$ cat src/rtl/align_pipe_if.sv
// Handshake and datapath bundle for align_pipe.
// The slave modport is the pipeline side; the master modport is the producer/consumer side.
interface align_pipe_if #(
  parameter int LANES     = 4,
  parameter int PP_W      = 3,
  parameter int EXP_W     = 6,
  parameter int SHIFT_MAX = 11
);
  localparam int OUT_W = 1 + PP_W + SHIFT_MAX;

  logic                        i_valid;
  logic                        o_in_ready;
  logic [LANES*(PP_W+1)-1:0]   i_pp;
  logic [LANES*EXP_W-1:0]      i_exp;
  logic                        i_use_ext;
  logic [EXP_W-1:0]            i_ext_max;
  logic                        o_valid;
  logic                        i_out_ready;
  logic [LANES*OUT_W-1:0]      o_align_pp;
  logic [LANES-1:0]            o_sticky;
  logic [LANES-1:0]            o_ovf;
  logic [EXP_W-1:0]            o_max_exp;

  modport slave (
    input  i_valid, i_pp, i_exp, i_use_ext, i_ext_max, i_out_ready,
    output o_in_ready, o_valid, o_align_pp, o_sticky, o_ovf, o_max_exp
  );

  modport master (
    output i_valid, i_pp, i_exp, i_use_ext, i_ext_max, i_out_ready,
    input  o_in_ready, o_valid, o_align_pp, o_sticky, o_ovf, o_max_exp
  );
endinterface

$ cat src/rtl/align_pipe.sv
// Two-stage partial-product aligner: stage 1 picks the alignment exponent,
// stage 2 shifts each lane's mantissa into a fixed-point field and applies its sign.
module align_pipe #(
  parameter int LANES     = 4,
  parameter int PP_W      = 3,
  parameter int EXP_W     = 6,
  parameter int SHIFT_MAX = 11
) (
  input logic         i_clk,
  input logic         i_rst_n,
  align_pipe_if.slave bus
);
  localparam int OUT_W  = 1 + PP_W + SHIFT_MAX;
  localparam int FLD_W  = PP_W + SHIFT_MAX;
  localparam int LANE_W = PP_W + 1;

  logic                      s1Valid_q;
  logic [LANES*LANE_W-1:0]   s1Pp_q;
  logic [LANES*EXP_W-1:0]    s1Exp_q;
  logic                      s1UseExt_q;
  logic [EXP_W-1:0]          s1E_q;
  logic [EXP_W-1:0]          s1E_d;
  logic [EXP_W-1:0]          intMax;

  logic                      s2Valid_q;
  logic [LANES*OUT_W-1:0]    s2Align_q, s2Align_d;
  logic [LANES-1:0]          s2Sticky_q, s2Sticky_d;
  logic [LANES-1:0]          s2Ovf_q, s2Ovf_d;
  logic [EXP_W-1:0]          s2MaxExp_q;

  logic                      s2Load;
  logic                      s1Advance;
  logic                      s1Load;

  logic [PP_W-1:0]           mant;
  logic                      sign;
  logic [EXP_W-1:0]          laneExp;
  logic [EXP_W-1:0]          diff;
  logic [2*FLD_W-1:0]        shifted;
  logic [FLD_W-1:0]          fld;
  logic                      stick;

  assign s2Load         = !s2Valid_q || bus.i_out_ready;
  assign s1Advance      = !s1Valid_q || s2Load;
  assign s1Load         = s1Advance && bus.i_valid;
  assign bus.o_in_ready = s1Advance;

  // Lanes with a zero mantissa contribute nothing, so they must not set the alignment point.
  always_comb begin
    intMax = '0;
    for (int k = 0; k < LANES; k++) begin
      if ((|bus.i_pp[k*LANE_W +: PP_W]) && (bus.i_exp[k*EXP_W +: EXP_W] > intMax)) begin
        intMax = bus.i_exp[k*EXP_W +: EXP_W];
      end
    end
    s1E_d = bus.i_use_ext ? bus.i_ext_max : intMax;
  end

  always_ff @(posedge i_clk or negedge i_rst_n) begin
    if (!i_rst_n) begin
      s1Valid_q  <= 1'b0;
      s1Pp_q     <= '0;
      s1Exp_q    <= '0;
      s1UseExt_q <= 1'b0;
      s1E_q      <= '0;
    end else begin
      if (s1Advance) begin
        s1Valid_q <= bus.i_valid;
      end
      if (s1Load) begin
        s1Pp_q     <= bus.i_pp;
        s1Exp_q    <= bus.i_exp;
        s1UseExt_q <= bus.i_use_ext;
        s1E_q      <= s1E_d;
      end
    end
  end

  // The mantissa sits above FLD_W guard zeros so everything shifted past bit 0 feeds sticky.
  always_comb begin
    s2Align_d  = '0;
    s2Sticky_d = '0;
    s2Ovf_d    = '0;
    mant       = '0;
    sign       = 1'b0;
    laneExp    = '0;
    diff       = '0;
    shifted    = '0;
    fld        = '0;
    stick      = 1'b0;
    for (int k = 0; k < LANES; k++) begin
      mant    = s1Pp_q[k*LANE_W +: PP_W];
      sign    = s1Pp_q[k*LANE_W + PP_W];
      laneExp = s1Exp_q[k*EXP_W +: EXP_W];
      diff    = s1E_q - laneExp;
      shifted = {mant, {(SHIFT_MAX + FLD_W){1'b0}}} >> diff;
      fld     = '0;
      stick   = 1'b0;
      if (laneExp > s1E_q) begin
        s2Ovf_d[k] = s1UseExt_q;
      end else if (32'(diff) >= FLD_W) begin
        stick = |mant;
      end else begin
        fld   = shifted[2*FLD_W-1 -: FLD_W];
        stick = |shifted[FLD_W-1:0];
      end
      s2Sticky_d[k]               = stick;
      s2Align_d[k*OUT_W +: OUT_W] = sign ? ((~{1'b0, fld}) + OUT_W'(1)) : {1'b0, fld};
    end
  end

  always_ff @(posedge i_clk or negedge i_rst_n) begin
    if (!i_rst_n) begin
      s2Valid_q  <= 1'b0;
      s2Align_q  <= '0;
      s2Sticky_q <= '0;
      s2Ovf_q    <= '0;
      s2MaxExp_q <= '0;
    end else if (s2Load) begin
      s2Valid_q <= s1Valid_q;
      if (s1Valid_q) begin
        s2Align_q  <= s2Align_d;
        s2Sticky_q <= s2Sticky_d;
        s2Ovf_q    <= s2Ovf_d;
        s2MaxExp_q <= s1E_q;
      end
    end
  end

  assign bus.o_valid    = s2Valid_q;
  assign bus.o_align_pp = s2Align_q;
  assign bus.o_sticky   = s2Sticky_q;
  assign bus.o_ovf      = s2Ovf_q;
  assign bus.o_max_exp  = s2MaxExp_q;
endmodule

$ cat src/flat_wrapper.sv
// flat-port wrapper written by rule: the top's interface ports become plain ports
module align_pipe_flat 
#(
  parameter int LANES     = 4,
  parameter int PP_W      = 3,
  parameter int EXP_W     = 6,
  parameter int SHIFT_MAX = 11
)
  (i_clk, i_rst_n, bus_i_valid, bus_i_pp, bus_i_exp, bus_i_use_ext, bus_i_ext_max, bus_i_out_ready, bus_o_in_ready, bus_o_valid, bus_o_align_pp, bus_o_sticky, bus_o_ovf, bus_o_max_exp);
  align_pipe_if #(.LANES(LANES), .PP_W(PP_W), .EXP_W(EXP_W), .SHIFT_MAX(SHIFT_MAX)) bus_i ();
  input logic i_clk;
  input logic i_rst_n;
  input wire logic [$bits(bus_i.i_valid)-1:0] bus_i_valid;
  input wire logic [$bits(bus_i.i_pp)-1:0] bus_i_pp;
  input wire logic [$bits(bus_i.i_exp)-1:0] bus_i_exp;
  input wire logic [$bits(bus_i.i_use_ext)-1:0] bus_i_use_ext;
  input wire logic [$bits(bus_i.i_ext_max)-1:0] bus_i_ext_max;
  input wire logic [$bits(bus_i.i_out_ready)-1:0] bus_i_out_ready;
  output wire logic [$bits(bus_i.o_in_ready)-1:0] bus_o_in_ready;
  output wire logic [$bits(bus_i.o_valid)-1:0] bus_o_valid;
  output wire logic [$bits(bus_i.o_align_pp)-1:0] bus_o_align_pp;
  output wire logic [$bits(bus_i.o_sticky)-1:0] bus_o_sticky;
  output wire logic [$bits(bus_i.o_ovf)-1:0] bus_o_ovf;
  output wire logic [$bits(bus_i.o_max_exp)-1:0] bus_o_max_exp;
  assign bus_i.i_valid = bus_i_valid;
  assign bus_i.i_pp = bus_i_pp;
  assign bus_i.i_exp = bus_i_exp;
  assign bus_i.i_use_ext = bus_i_use_ext;
  assign bus_i.i_ext_max = bus_i_ext_max;
  assign bus_i.i_out_ready = bus_i_out_ready;
  assign bus_o_in_ready = bus_i.o_in_ready;
  assign bus_o_valid = bus_i.o_valid;
  assign bus_o_align_pp = bus_i.o_align_pp;
  assign bus_o_sticky = bus_i.o_sticky;
  assign bus_o_ovf = bus_i.o_ovf;
  assign bus_o_max_exp = bus_i.o_max_exp;
  align_pipe #(.LANES(LANES), .PP_W(PP_W), .EXP_W(EXP_W), .SHIFT_MAX(SHIFT_MAX)) u_core (.i_clk(i_clk), .i_rst_n(i_rst_n), .bus(bus_i));
endmodule
$ cat config.mk
export PLATFORM = ihp-sg13g2
export DESIGN_NAME = align_pipe_flat
export DESIGN_NICKNAME = d
export VERILOG_FILES = /design/src/rtl/align_pipe_if.sv /design/src/rtl/align_pipe.sv /design/src/flat_wrapper.sv
export SDC_FILE = /design/constraint.sdc
export NUM_CORES = 1
export LEC_CHECK = 0
export BUFFER_PORTS_ARGS = -buffer_cell sg13g2_buf_4
export CAP_MARGIN = 10
export CELL_PAD_IN_SITES_DETAIL_PLACEMENT = 0
export CELL_PAD_IN_SITES_GLOBAL_PLACEMENT = 1
export CORE_MARGIN = 22
export CORE_UTILIZATION = 50
export CTS_BUF_LIST = sg13g2_buf_4 sg13g2_buf_8
export CTS_CLUSTER_SIZE = 8
export DETAILED_ROUTE_END_ITERATION = 8
export GPL_TIMING_DRIVEN = 1
export PLACE_DENSITY = 0.86
export SYNTH_ARGS = -nofsm -noshare
export SYNTH_HDL_FRONTEND = slang
export SYNTH_SLANG_ARGS = --single-unit
$ cat constraint.sdc
create_clock -name i_clk -period 4.89 [get_ports i_clk]
set_clock_uncertainty 0.15 [all_clocks]
set_input_delay 0.2445 -clock i_clk [delete_from_list [all_inputs] [get_ports i_clk]]
set_output_delay 0.2445 -clock i_clk [all_outputs]
set_load 0.005 [all_outputs]
==> results.toml, run 1 <==
[global_route]
grt_util_metal3_pct = 16.9
grt_first_pass_wirelength_um = 68700
grtUsageTotal_pct = 9.83
grt.overflow.total = 0
globalRoutemetal2Util_pct = 23.1
grt_antenna_before_repair = 0
vias_in_the_first_global_route = 10900
grt_max_degree = 17
global_route.usage.metal4_pct = 0
top_usage_layer = "Metal2"

[pwr]
power_density_nw_per_um2 = 213
post-layout-total-power_mw = 4.77
leakage_component_of_the_power_nw = 1090
ir_worst_vdd_v = 0.00434

[finish]
fraction_of_final_layout_cells_with_drive_strength_greater_than_1_pct = 11.3
final_common_cell = "nand2_1"
layout.nets = 1706
non_filler_instances = 1658
layout_common_cells = "178 x nand2_1, 169 x o21ai_1, 126 x buf_4, 123 x dfrbpq_1, 120 x buf_1"
final_core_utilization_pct = 59.2
seq_area_um2 = 6030
num-fill-cells = 2121
num_antenna_cells = 0
multi_input_area_um2 = 11700
area_delta_synth_final_pct = 16.3

[clocking]
tritoncts_clock_tree = "built"
numClockSinks = 123
hold_fix_buffers_cts = 25
clk_path_buf_depth = 3
tritoncts.num_buffers = 49
cts_setup_buffers = 0
clk_root_buffer_cell = "buf_8"
cts.clk_slew.worst_paths_ps = 20
postCtsResizedCells = 0
clk-insertion-delay-late_ps = 310
number_of_h_tree_levels = 5

[die]
start_util_pct = 50.9
num_io_pins = 127
tap-cell-count = 0
die_h_um = 240
placementRows = 51
floorplan_core_area_um2 = 37800
chipWidth_um = 240
floorplan.die_area_um2 = 57700

[synth]
ys_dominant_reg_cell = "dfrbpq_1"
syn_inst = 1470
seq_area_frac_synth_pct = 31.3
synth.lib_cells_used.distinct = 35
synth_warnings = 1
synthesis.area_um2 = 19200
synth-seq-cells = 123
average_cell_area_after_synthesis_um2 = 13.1
synth_nets = 1521

[place]
placement.io_buffers = 126
place_congestion = 0.549
dp_hpwl_um = 34500
pre_cts_ws_ps = 2030
post-place-cells = 1577

[setup_path]
critical_path_peak_fanout = 8
worst_setup_path_start_kind = "flop"
worstPathArrival_ps = 2920
worstPathRequired_ps = 4920
critical_path.endpoint_type = "flop"
timing.setup.critical_path_class = "reg2reg"

[sta]
tightest_slew_ps = 510
max_slew_margin_pct = 79.7
fmax_mhz = 346
setup_viol_count_final = 0
layout_worst_path_cycle_share_pct = 59.1
drv_fanout = 1
post_route_setup_tns_ps = 0
layout_min_cycle_time_ps = 2890
fin_hold_viols = 0
setup_repair_after_global_routing_missed_its_margin = "no"
layout_setup_ws_ps = 2000
timing.final.max_slew_violations = 0

[drt]
drtPass1Iterations = 4
route.antenna.remaining_nets = 0
wire_length_per_cell_after_detailed_routing_um = 26.0
avgViaCountPerCell = 6.52
finalWirelength_um = 43100
drcViolationCount = 0
initialDrtViolationCount = 630
routed-via-count = 10800

[worst_hold_path]
hold_path_class = "in2reg"

[status]
violations = "max-fanout violations"
run_status = "finished, violations left"

[run]
cap_violations = 0
per-stage QoR:
step           hold WS, ps  cell area (um2)
3_5_place_dp           128            20700
5_1_grt               4.47            22400
2_1_floorplan          120            19200
3_3_place_gp           126            20700
6_report              27.5            22400
4_1_cts               1.44            22300
sequential cells by signal, summed over array words and instances (netlist names), 4 cells and up:
signal,flops
u_core.bus.o_ovf,4
u_core.bus.o_sticky,4
u_core.bus.o_align_pp,60
u_core.s1Exp_q,24
u_core.s1Pp_q,16
u_core.bus.o_max_exp,6
u_core.s1E_q,6
synthesized netlist by cell type, types with 25 or more instances:
cell type / instances / share of area (%)
nor2b_1: 39 / 1.8
a221oi_1: 42 / 3.2
dfrbpq_1: 123 / 31
mux2_1: 71 / 6.7
nand3_1: 67 / 3.2
o21ai_1: 169 / 8.0
nand2_1: 178 / 6.7
nand2b_1: 48 / 2.3
a21oi_1: 82 / 3.9
xor2_1: 26 / 2.0
buf_1: 102 / 3.8
buf_2: 25 / 1.2
and2_1: 34 / 1.6
a22oi_1: 33 / 1.9
xnor2_1: 39 / 2.9
nor2_1: 105 / 4.0
inv_1: 64 / 1.8
nor3_1: 49 / 2.3
path summary, 6_finish.rpt:
path,start,end,slack (ps),cells after the start
max in group asynchronous,i_rst_n,u_core.bus.o_max_exp[0],3090,7
max reg2reg,u_core.s1E_q[0],u_core.bus.o_align_pp[11],2000,13
max,u_core.s1E_q[0],u_core.bus.o_align_pp[11],2000,13
min in group asynchronous,i_rst_n,u_core.bus.o_ovf[1],360,2
min reg2reg,u_core.bus.o_align_pp[52],u_core.bus.o_align_pp[52],130,2
min,bus_i_exp[0],u_core.s1Exp_q[0],30,2
worst max-delay path, stage by stage (launching register included):
cell	delay, ps
dfrbpq_1	200
buf_1	230
buf_1	250
buf_1	210
xnor2_1	130
and2_1	100
a21oi_1	130
nor2_1	60
a221oi_1	260
nand4_1	200
o21ai_1	370
nand3_1	230
or4_1	200
nand4_1	50
area by class of cell:
cell class                      instances  share of cell area, %
Timing Repair Buffer                  273                   14.0
Clock buffer                           49                   5.17
Clock inverter                          5                  0.122
Inverter                               64                   1.56
Multi-Input combinational cell       1144                   52.2
Sequential cell                       123                   26.9
cells by family (layout without fill, tap and decap cells):
kind of cell | after synthesis | after routing | synth area share [%]
and+or+nand+nor | 655 | 655 | 30.3
AOI/OAI and AO/OA | 352 | 352 | 18.6
buffers and inverters | 203 | 391 | 8.03
DFF | 123 | 123 | 31.3
muxes | 72 | 72 | 6.80
xor gates and xnor gates | 65 | 65 | 4.91
power breakdown:
part	switching, mW	internal [mW]	total (mW)
Clock	0.352	0.734	1.09
Sequential	0.115	1.67	1.79
Combinational	1.08	0.813	1.89
metal layers:
metal / share of wire (%) / wire, um
Metal2: 49 / 21100
Metal3: 48 / 20600
Metal4: 3.1 / 1340
Metal5: 0.13 / 56
Note: power is estimated with default switching activity, not from simulation.
==> inputs of run 2 (changes only) <==
--- a/config.mk
+++ b/config.mk
@@ -5,17 +5,18 @@
 export SDC_FILE = /design/constraint.sdc
 export NUM_CORES = 1
 export LEC_CHECK = 0
+export ABC_AREA = 1
 export BUFFER_PORTS_ARGS = -buffer_cell sg13g2_buf_4
 export CAP_MARGIN = 10
 export CELL_PAD_IN_SITES_DETAIL_PLACEMENT = 0
 export CELL_PAD_IN_SITES_GLOBAL_PLACEMENT = 1
 export CORE_MARGIN = 22
-export CORE_UTILIZATION = 50
+export CORE_UTILIZATION = 46
 export CTS_BUF_LIST = sg13g2_buf_4 sg13g2_buf_8
 export CTS_CLUSTER_SIZE = 8
 export DETAILED_ROUTE_END_ITERATION = 8
 export GPL_TIMING_DRIVEN = 1
-export PLACE_DENSITY = 0.86
+export PLACE_DENSITY = 0.82
 export SYNTH_ARGS = -nofsm -noshare
 export SYNTH_HDL_FRONTEND = slang
 export SYNTH_SLANG_ARGS = --single-unit
==> constraint.sdc (replaced) <==
create_clock -name i_clk -period 2.95 [get_ports i_clk]
set_clock_uncertainty 0.15 [all_clocks]
set_input_delay 0.1475 -clock i_clk [delete_from_list [all_inputs] [get_ports i_clk]]
set_output_delay 0.1475 -clock i_clk [all_outputs]
set_load 0.005 [all_outputs]
==> run 2 against run 1 <==
  * The flow still finishes with violations (max-fanout violations)
  * Register-to-register slack got worse by 1700 ps
  * Synthesized cell count decreased by 24%
  * Global-route usage decreased by 0.99 points
  * Final area decreased by 15%
  * Flip-flop and latch count unchanged
  * Clock power increased by 64%
  * Sequential power increased by 74%
==> results.toml, run 2 <==
[status]
run_status = "finished, violations left"
violations = "max-fanout violations"

[die]
floorplan.die_area_um2 = 49700
chipWidth_um = 223
floorplan_core_area_um2 = 31700
tap-cell-count = 0
placementRows = 47
start_util_pct = 46.5
num_io_pins = 127
die_h_um = 223

[drt]
avgViaCountPerCell = 5.59
finalWirelength_um = 32400
routed-via-count = 7785
metal4_length_um = 264
wl_metal2_um = 17100
initialDrtViolationCount = 221
drcViolationCount = 0
routed-wl-metal3_um = 15100
drtPass1Iterations = 4
route.antenna.remaining_nets = 0
wire_length_per_cell_after_detailed_routing_um = 23.3

[finish]
seq_area_um2 = 6030
fraction_of_final_layout_cells_with_drive_strength_greater_than_1_pct = 18.1
multi_input_area_um2 = 7650
area_delta_synth_final_pct = 28.3
num-fill-cells = 1757
layout_common_cells = "179 x nor2_1, 173 x nand2_1, 126 x buf_4, 121 x dfrbpq_1, 117 x inv_1"
layout.nets = 1440
design_area_um2 = 18900
num_antenna_cells = 0
final_common_cell = "nor2_1"
largest_reg_flops = 60

[sta]
layout_min_cycle_time_ps = 2700
max_slew_margin_pct = 82.9
fin_hold_viols = 0
worst_hold_slack_ps = 145
fmax_mhz = 371
drv_fanout = 1
setup_viol_count_final = 0
timing.final.max_slew_violations = 0
tightest_slew_ps = 429
layout_worst_path_cycle_share_pct = 91.4

[pwr]
leakage_component_of_the_power_nw = 933
power_density_nw_per_um2 = 402
ir_worst_vdd_v = 0.0112

[clocking]
tritoncts.num_buffers = 49
tritoncts_clock_tree = "built"
clk_root_buffer_cell = "buf_8"
cts.clk_slew.worst_paths_ps = 20
numClockSinks = 123
clk_path_buf_depth = 3
number_of_h_tree_levels = 5
clk-insertion-delay-late_ps = 300

[synth]
synth.lib_cells_used.distinct = 32
largest_area_contributor_in_the_synthesized_netlist = "dfrbpq_1"
yosysTopAreaCellShare_pct = 40.9
synth_warnings = 1
most_frequent_cell_after_synthesis = "nor2_1"
synth_top_cells_by_area = "dfrbpq_1 41%, nor2_1 8.8%, nand2_1 8.6%"
average_cell_area_after_synthesis_um2 = 13.3
synth_nets = 1162
ys_dominant_reg_cell = "dfrbpq_1"
synthesis.area_um2 = 14700
synthTopCellsByCount = "179 x nor2_1, 174 x nand2_1, 123 x dfrbpq_1, 112 x inv_1, 105 x a21oi_1"
seq_area_frac_synth_pct = 40.9
synth-seq-cells = 123
syn_inst = 1111

[worst_hold_path]
hold_path_end = "u_core.bus.o_align_pp[16]"
holdPathStages = 2
worst_hold_startpoint = "u_core.bus.o_align_pp[16]"
hold_path_class = "reg2reg"

[global_route]
grt_first_pass_wirelength_um = 50800
grt.overflow.total = 0
grt_antenna_before_repair = 0
grt_max_degree = 17
vias_in_the_first_global_route = 7996
grtUsageTotal_pct = 8.84

[setup_path]
worstReg2RegStart = "u_core.s1E_q[1]"
critical_path.endpoint_type = "flop"
worst_setup_path_start_kind = "flop"
critical_path_peak_fanout = 7
regToRegSetupSlack_ps = 250
reg2reg_depth = 26
worstPathRequired_ps = 2980
worst_r2r_endpoint = "u_core.bus.o_align_pp[42]"
timing.setup.critical_path_class = "reg2reg"
worstPathArrival_ps = 2720

[place]
place_congestion = 0.528
dp_hpwl_um = 25500
placement.io_buffers = 126
placed_cell_area_um2 = 16700

[run]
cap_violations = 0
## run 2: cell types whose count changed after synthesis, moves of 34 or more
| cell | before | now |
|---|---|---|
| nor3_1 | 49 | 12 |
| nor2_1 | 105 | 179 |
| nand2_2 | 0 | 34 |
| buf_1 | 102 | 26 |
| a221oi_1 | 42 | 0 |
| o21ai_1 | 169 | 85 |
| inv_1 | 64 | 112 |
| mux2_1 | 71 | 9 |
## run 2: logic make-up after synthesis
family          after synthesis  share of synthesized area [%]
buf+inv                     160                           7.24
mux                           9                           1.11
simple gates                528                           29.4
xor+xnor                     81                           7.98
flops                       123                           40.9
compound gates              210                           13.4
## run 2: per-stage QoR
step                setup WS, ps  util [%]  std cells  power, mW  TNS [ps]
CTS                          101      59.2       1376       7.62         0
global route               -5.74      59.6       1392       8.08     -5.92
detailed placement           111      52.5       1264       5.75         0
floorplan                    537         -       1111       4.77         0
global placement             230      52.5       1264       5.73         0
finish                       253      59.6       1392       7.61         0
## run 2: area by class of cell
type,instances,area share [%]
Clock buffer,49,6.11
Timing Repair Buffer,263,17.7
Sequential cell,123,31.9
Inverter,124,3.70
Clock inverter,5,0.144
Multi-Input combinational cell,828,40.5
## run 2: where the power goes
| group | switching, mW | internal [mW] |
|---|---|---|
| Clock | 0.573 | 1.22 |
| Combinational | 1.47 | 1.23 |
| Sequential | 0.222 | 2.89 |
| Total | 2.26 | 5.34 |
## run 2: worst max-delay path by stage
stage | from | slack, ps | endpoint | cells past startpoint
5_1_grt | u_core.s1E_q[1] | -6 | u_core.bus.o_align_pp[43] | 27
4_1_cts | u_core.s1E_q[1] | 100 | u_core.bus.o_align_pp[43] | 27
3_3_place_gp | u_core.s1E_q[1] | 230 | u_core.bus.o_align_pp[58] | 23
3_5_place_dp | u_core.s1E_q[1] | 110 | u_core.bus.o_align_pp[43] | 27
6_report | u_core.s1E_q[1] | 250 | u_core.bus.o_align_pp[42] | 26
2_1_floorplan | u_core.s1E_q[1] | 540 | u_core.bus.o_align_pp[14] | 27
## run 2: what timing repair did
item,4_1_cts,5_1_grt
gates resized for setup,0,4
endpoints found under the setup margin,0,17
hold buffers,58,0
setup buffers,0,16
endpoints found under the hold margin,50,0
## run 2: worst max-delay path, stage by stage, from the launching register on
cell      delay, ps
dfrbpq_2        230
buf_2           110
xnor2_1         100
nand2b_1         90
o21ai_1          80
nand2_1          80
o21ai_1          70
nand2_1          80
o21ai_1          70
nand2_1          80
o21ai_1          80
xnor2_1         100
nand2_2          60
nor2_1           60
inv_2            60
a21oi_1          50
nand2_2          60
nand2_2          60
nor2_2           70
nand2_2          80
nor3_2          110
nand3_1         150
nor3_2          160
buf_1           100
a21oi_1          70
xor2_1          110
a21oi_1          70
## run 2: metal layers
layer | vias up | part of all wire [%] | global-route usage, %
Metal3 | 79 | 46 | 14.8
Metal4 | 0 | 0.81 | 0
Metal2 | 3505 | 53 | 21.2
Metal1 | 4201 | - | -
Metal5 | - | 0 | 0
==> inputs of run 3 (changes only) <==
--- a/config.mk
+++ b/config.mk
@@ -15,6 +15,7 @@
 export CTS_BUF_LIST = sg13g2_buf_4 sg13g2_buf_8
 export CTS_CLUSTER_SIZE = 8
 export DETAILED_ROUTE_END_ITERATION = 8
+export GPL_ROUTABILITY_DRIVEN = 0
 export GPL_TIMING_DRIVEN = 1
 export PLACE_DENSITY = 0.82
 export SYNTH_ARGS = -nofsm -noshare
==> constraint.sdc (replaced) <==
create_clock -name i_clk -period 2.7 [get_ports i_clk]
set_clock_uncertainty 0.15 [all_clocks]
set_input_delay 0.135 -clock i_clk [delete_from_list [all_inputs] [get_ports i_clk]]
set_output_delay 0.135 -clock i_clk [all_outputs]
set_load 0.005 [all_outputs]
==> run 3 against run 2 <==
  * The run still ends with max-fanout violations unresolved
  * Setup slack got worse by 170 ps
  * Global-route usage grew 0.051 points
  * Critical path depth shrank 2
  * Final area increased by 3.3%
  * Count of clock-buffer cells in the layout stayed put
  * Power increased by 14%
  * Die area unchanged
  * Routed wire length increased by 2.4%
  * First-iteration DRC count grew 36%
  * Non-clock buffer count grew 71
  * Clock power up 8%
  * Via count rose by 3.9%
==> results.toml, run 3 (synthesized netlist as in run 2, its figures left out) <==
[global_route]
globalRoutemetal2Util_pct = 21.7
grt_util_metal3_pct = 14.6
global_route.usage.metal4_pct = 0
vias_in_the_first_global_route = 8069
grt_max_degree = 17
top_usage_layer = "Metal2"
grt.overflow.total = 0
grtUsageTotal_pct = 8.89
grt_first_pass_wirelength_um = 50900
grt_antenna_before_repair = 0

[run]
cap_violations = 0

[sta]
setup_repair_after_global_routing_missed_its_margin = "yes"
layout_worst_path_cycle_share_pct = 96.8
layout_min_cycle_time_ps = 2610
drv_fanout = 1
timing.final.max_slew_violations = 0
setup_viol_count_final = 0
post_route_setup_tns_ps = 0
fin_hold_viols = 0
fmax_mhz = 382
tightest_slew_ps = 405
max_slew_margin_pct = 83.8

[finish]
largest_reg_flops = 60
final_common_cell = "nor2_1"
layout.nets = 1511
area_delta_synth_final_pct = 32.6
num_antenna_cells = 0
layout_common_cells = "167 x nor2_1, 155 x nand2_1, 152 x buf_1, 119 x dfrbpq_1, 117 x buf_4"
num-fill-cells = 1747
fraction_of_final_layout_cells_with_drive_strength_greater_than_1_pct = 20.4
multi_input_area_um2 = 7800
seq_area_um2 = 6030

[pwr]
leakage_component_of_the_power_nw = 889
power_density_nw_per_um2 = 442
post-layout-total-power_mw = 8.64
ir_worst_vdd_v = 0.00797

[drt]
initialDrtViolationCount = 300
drtPass1Iterations = 5
finalWirelength_um = 33200
wire_length_per_cell_after_detailed_routing_um = 22.7
avgViaCountPerCell = 5.53
drcViolationCount = 0
routed-via-count = 8090
route.antenna.remaining_nets = 0

[clocking]
cts.clk_slew.worst_paths_ps = 20
tritoncts.num_buffers = 49
clk_root_buffer_cell = "buf_8"
clk_path_buf_depth = 3
clk-insertion-delay-late_ps = 300
numClockSinks = 123
number_of_h_tree_levels = 5
tritoncts_clock_tree = "built"

[status]
violations = "max-fanout violations"
run_status = "finished, violations left"

[die]
chipWidth_um = 223
floorplan_core_area_um2 = 31700
die_h_um = 223
num_io_pins = 127
floorplan.die_area_um2 = 49700
placementRows = 47
start_util_pct = 46.5
tap-cell-count = 0

[worst_hold_path]
hold_path_class = "in2reg"

[place]
dp_hpwl_um = 26200
placement.io_buffers = 126

[setup_path]
worstPathRequired_ps = 2730
worst_setup_path_start_kind = "flop"
critical_path_peak_fanout = 6
worstPathArrival_ps = 2640
timing.setup.critical_path_class = "reg2reg"
critical_path.endpoint_type = "flop"
run 3: timing repair:
item | 4_1_cts | 5_1_grt
hold buffers | 54 | 0
setup endpoints to repair | 0 | 30
gates resized for setup | 0 | 67
hold endpoints to repair | 50 | 0
setup buffers | 0 | 74
run 3: metal layers:
layer	up-vias	routed length, um
Metal3	118	14900
Metal5	-	20
Metal4	2	781
Metal1	4359	-
Metal2	3611	17500
run 3: cell type report:
cell class              instances  area share, %
clock buffers                  49           5.91
clock inverters                 5          0.139
inverters                     124           3.67
multi-input cells             828           39.9
flip-flops and latches        123           30.9
repair buffers                334           19.5
run 3: final timing paths:
| check | start | end | slack, ps | cells after the start |
|---|---|---|---|---|
| setup / recovery | u_core.s1E_q[1] | u_core.bus.o_align_pp[55] | 90 | 24 |
| hold / removal | bus_i_pp[1] | u_core.s1Pp_q[1] | 10 | 3 |
| setup reg to reg | u_core.s1E_q[1] | u_core.bus.o_align_pp[55] | 90 | 24 |
| hold reg to reg | u_core.bus.o_align_pp[16] | u_core.bus.o_align_pp[16] | 140 | 2 |
| max in group asynchronous | i_rst_n | u_core.bus.o_align_pp[17] | 1330 | 5 |
| min in group asynchronous | i_rst_n | u_core.bus.o_align_pp[59] | 260 | 2 |
run 3: report_power, final:
| part | internal, mW | switching [mW] |
|---|---|---|
| combinational | 1.56 | 1.74 |
| sequential | 3.16 | 0.241 |
| clock | 1.33 | 0.615 |
| total | 6.05 | 2.59 |
run 3: metrics by stage:
step | instances | hold WS (ps) | cell area [um2] | setup slack [ps] | util, %
6_report | 1463 | 12.6 | 19500 | 85.3 | 61.6
5_1_grt | 1463 | 1.42 | 19500 | -142 | 61.6
4_1_cts | 1397 | 6.44 | 18900 | 12.4 | 59.7
3_5_place_dp | 1289 | 136 | 16900 | 27.6 | 53.2
3_3_place_gp | 1289 | 133 | 16900 | 115 | 53.2
2_1_floorplan | 1111 | 82.0 | 14700 | 287 | -
run 3: worst max-delay path: stages, from the launching register on:
cell	delay (ps)
dfrbpq_2	230
buf_1	100
xor2_1	160
nor2_2	70
a21oi_2	90
a21oi_2	90
nand2_2	40
o21ai_1	60
nand2_1	50
o21ai_1	70
nand2_1	50
and2_2	140
inv_4	40
nand2_2	30
nand2b_2	100
nand2_2	50
nand2_2	50
nand4_1	150
nor3_2	150
nand3_1	150
buf_1	100
buf_2	70
o21ai_1	100
xor2_1	150
a21oi_1	80
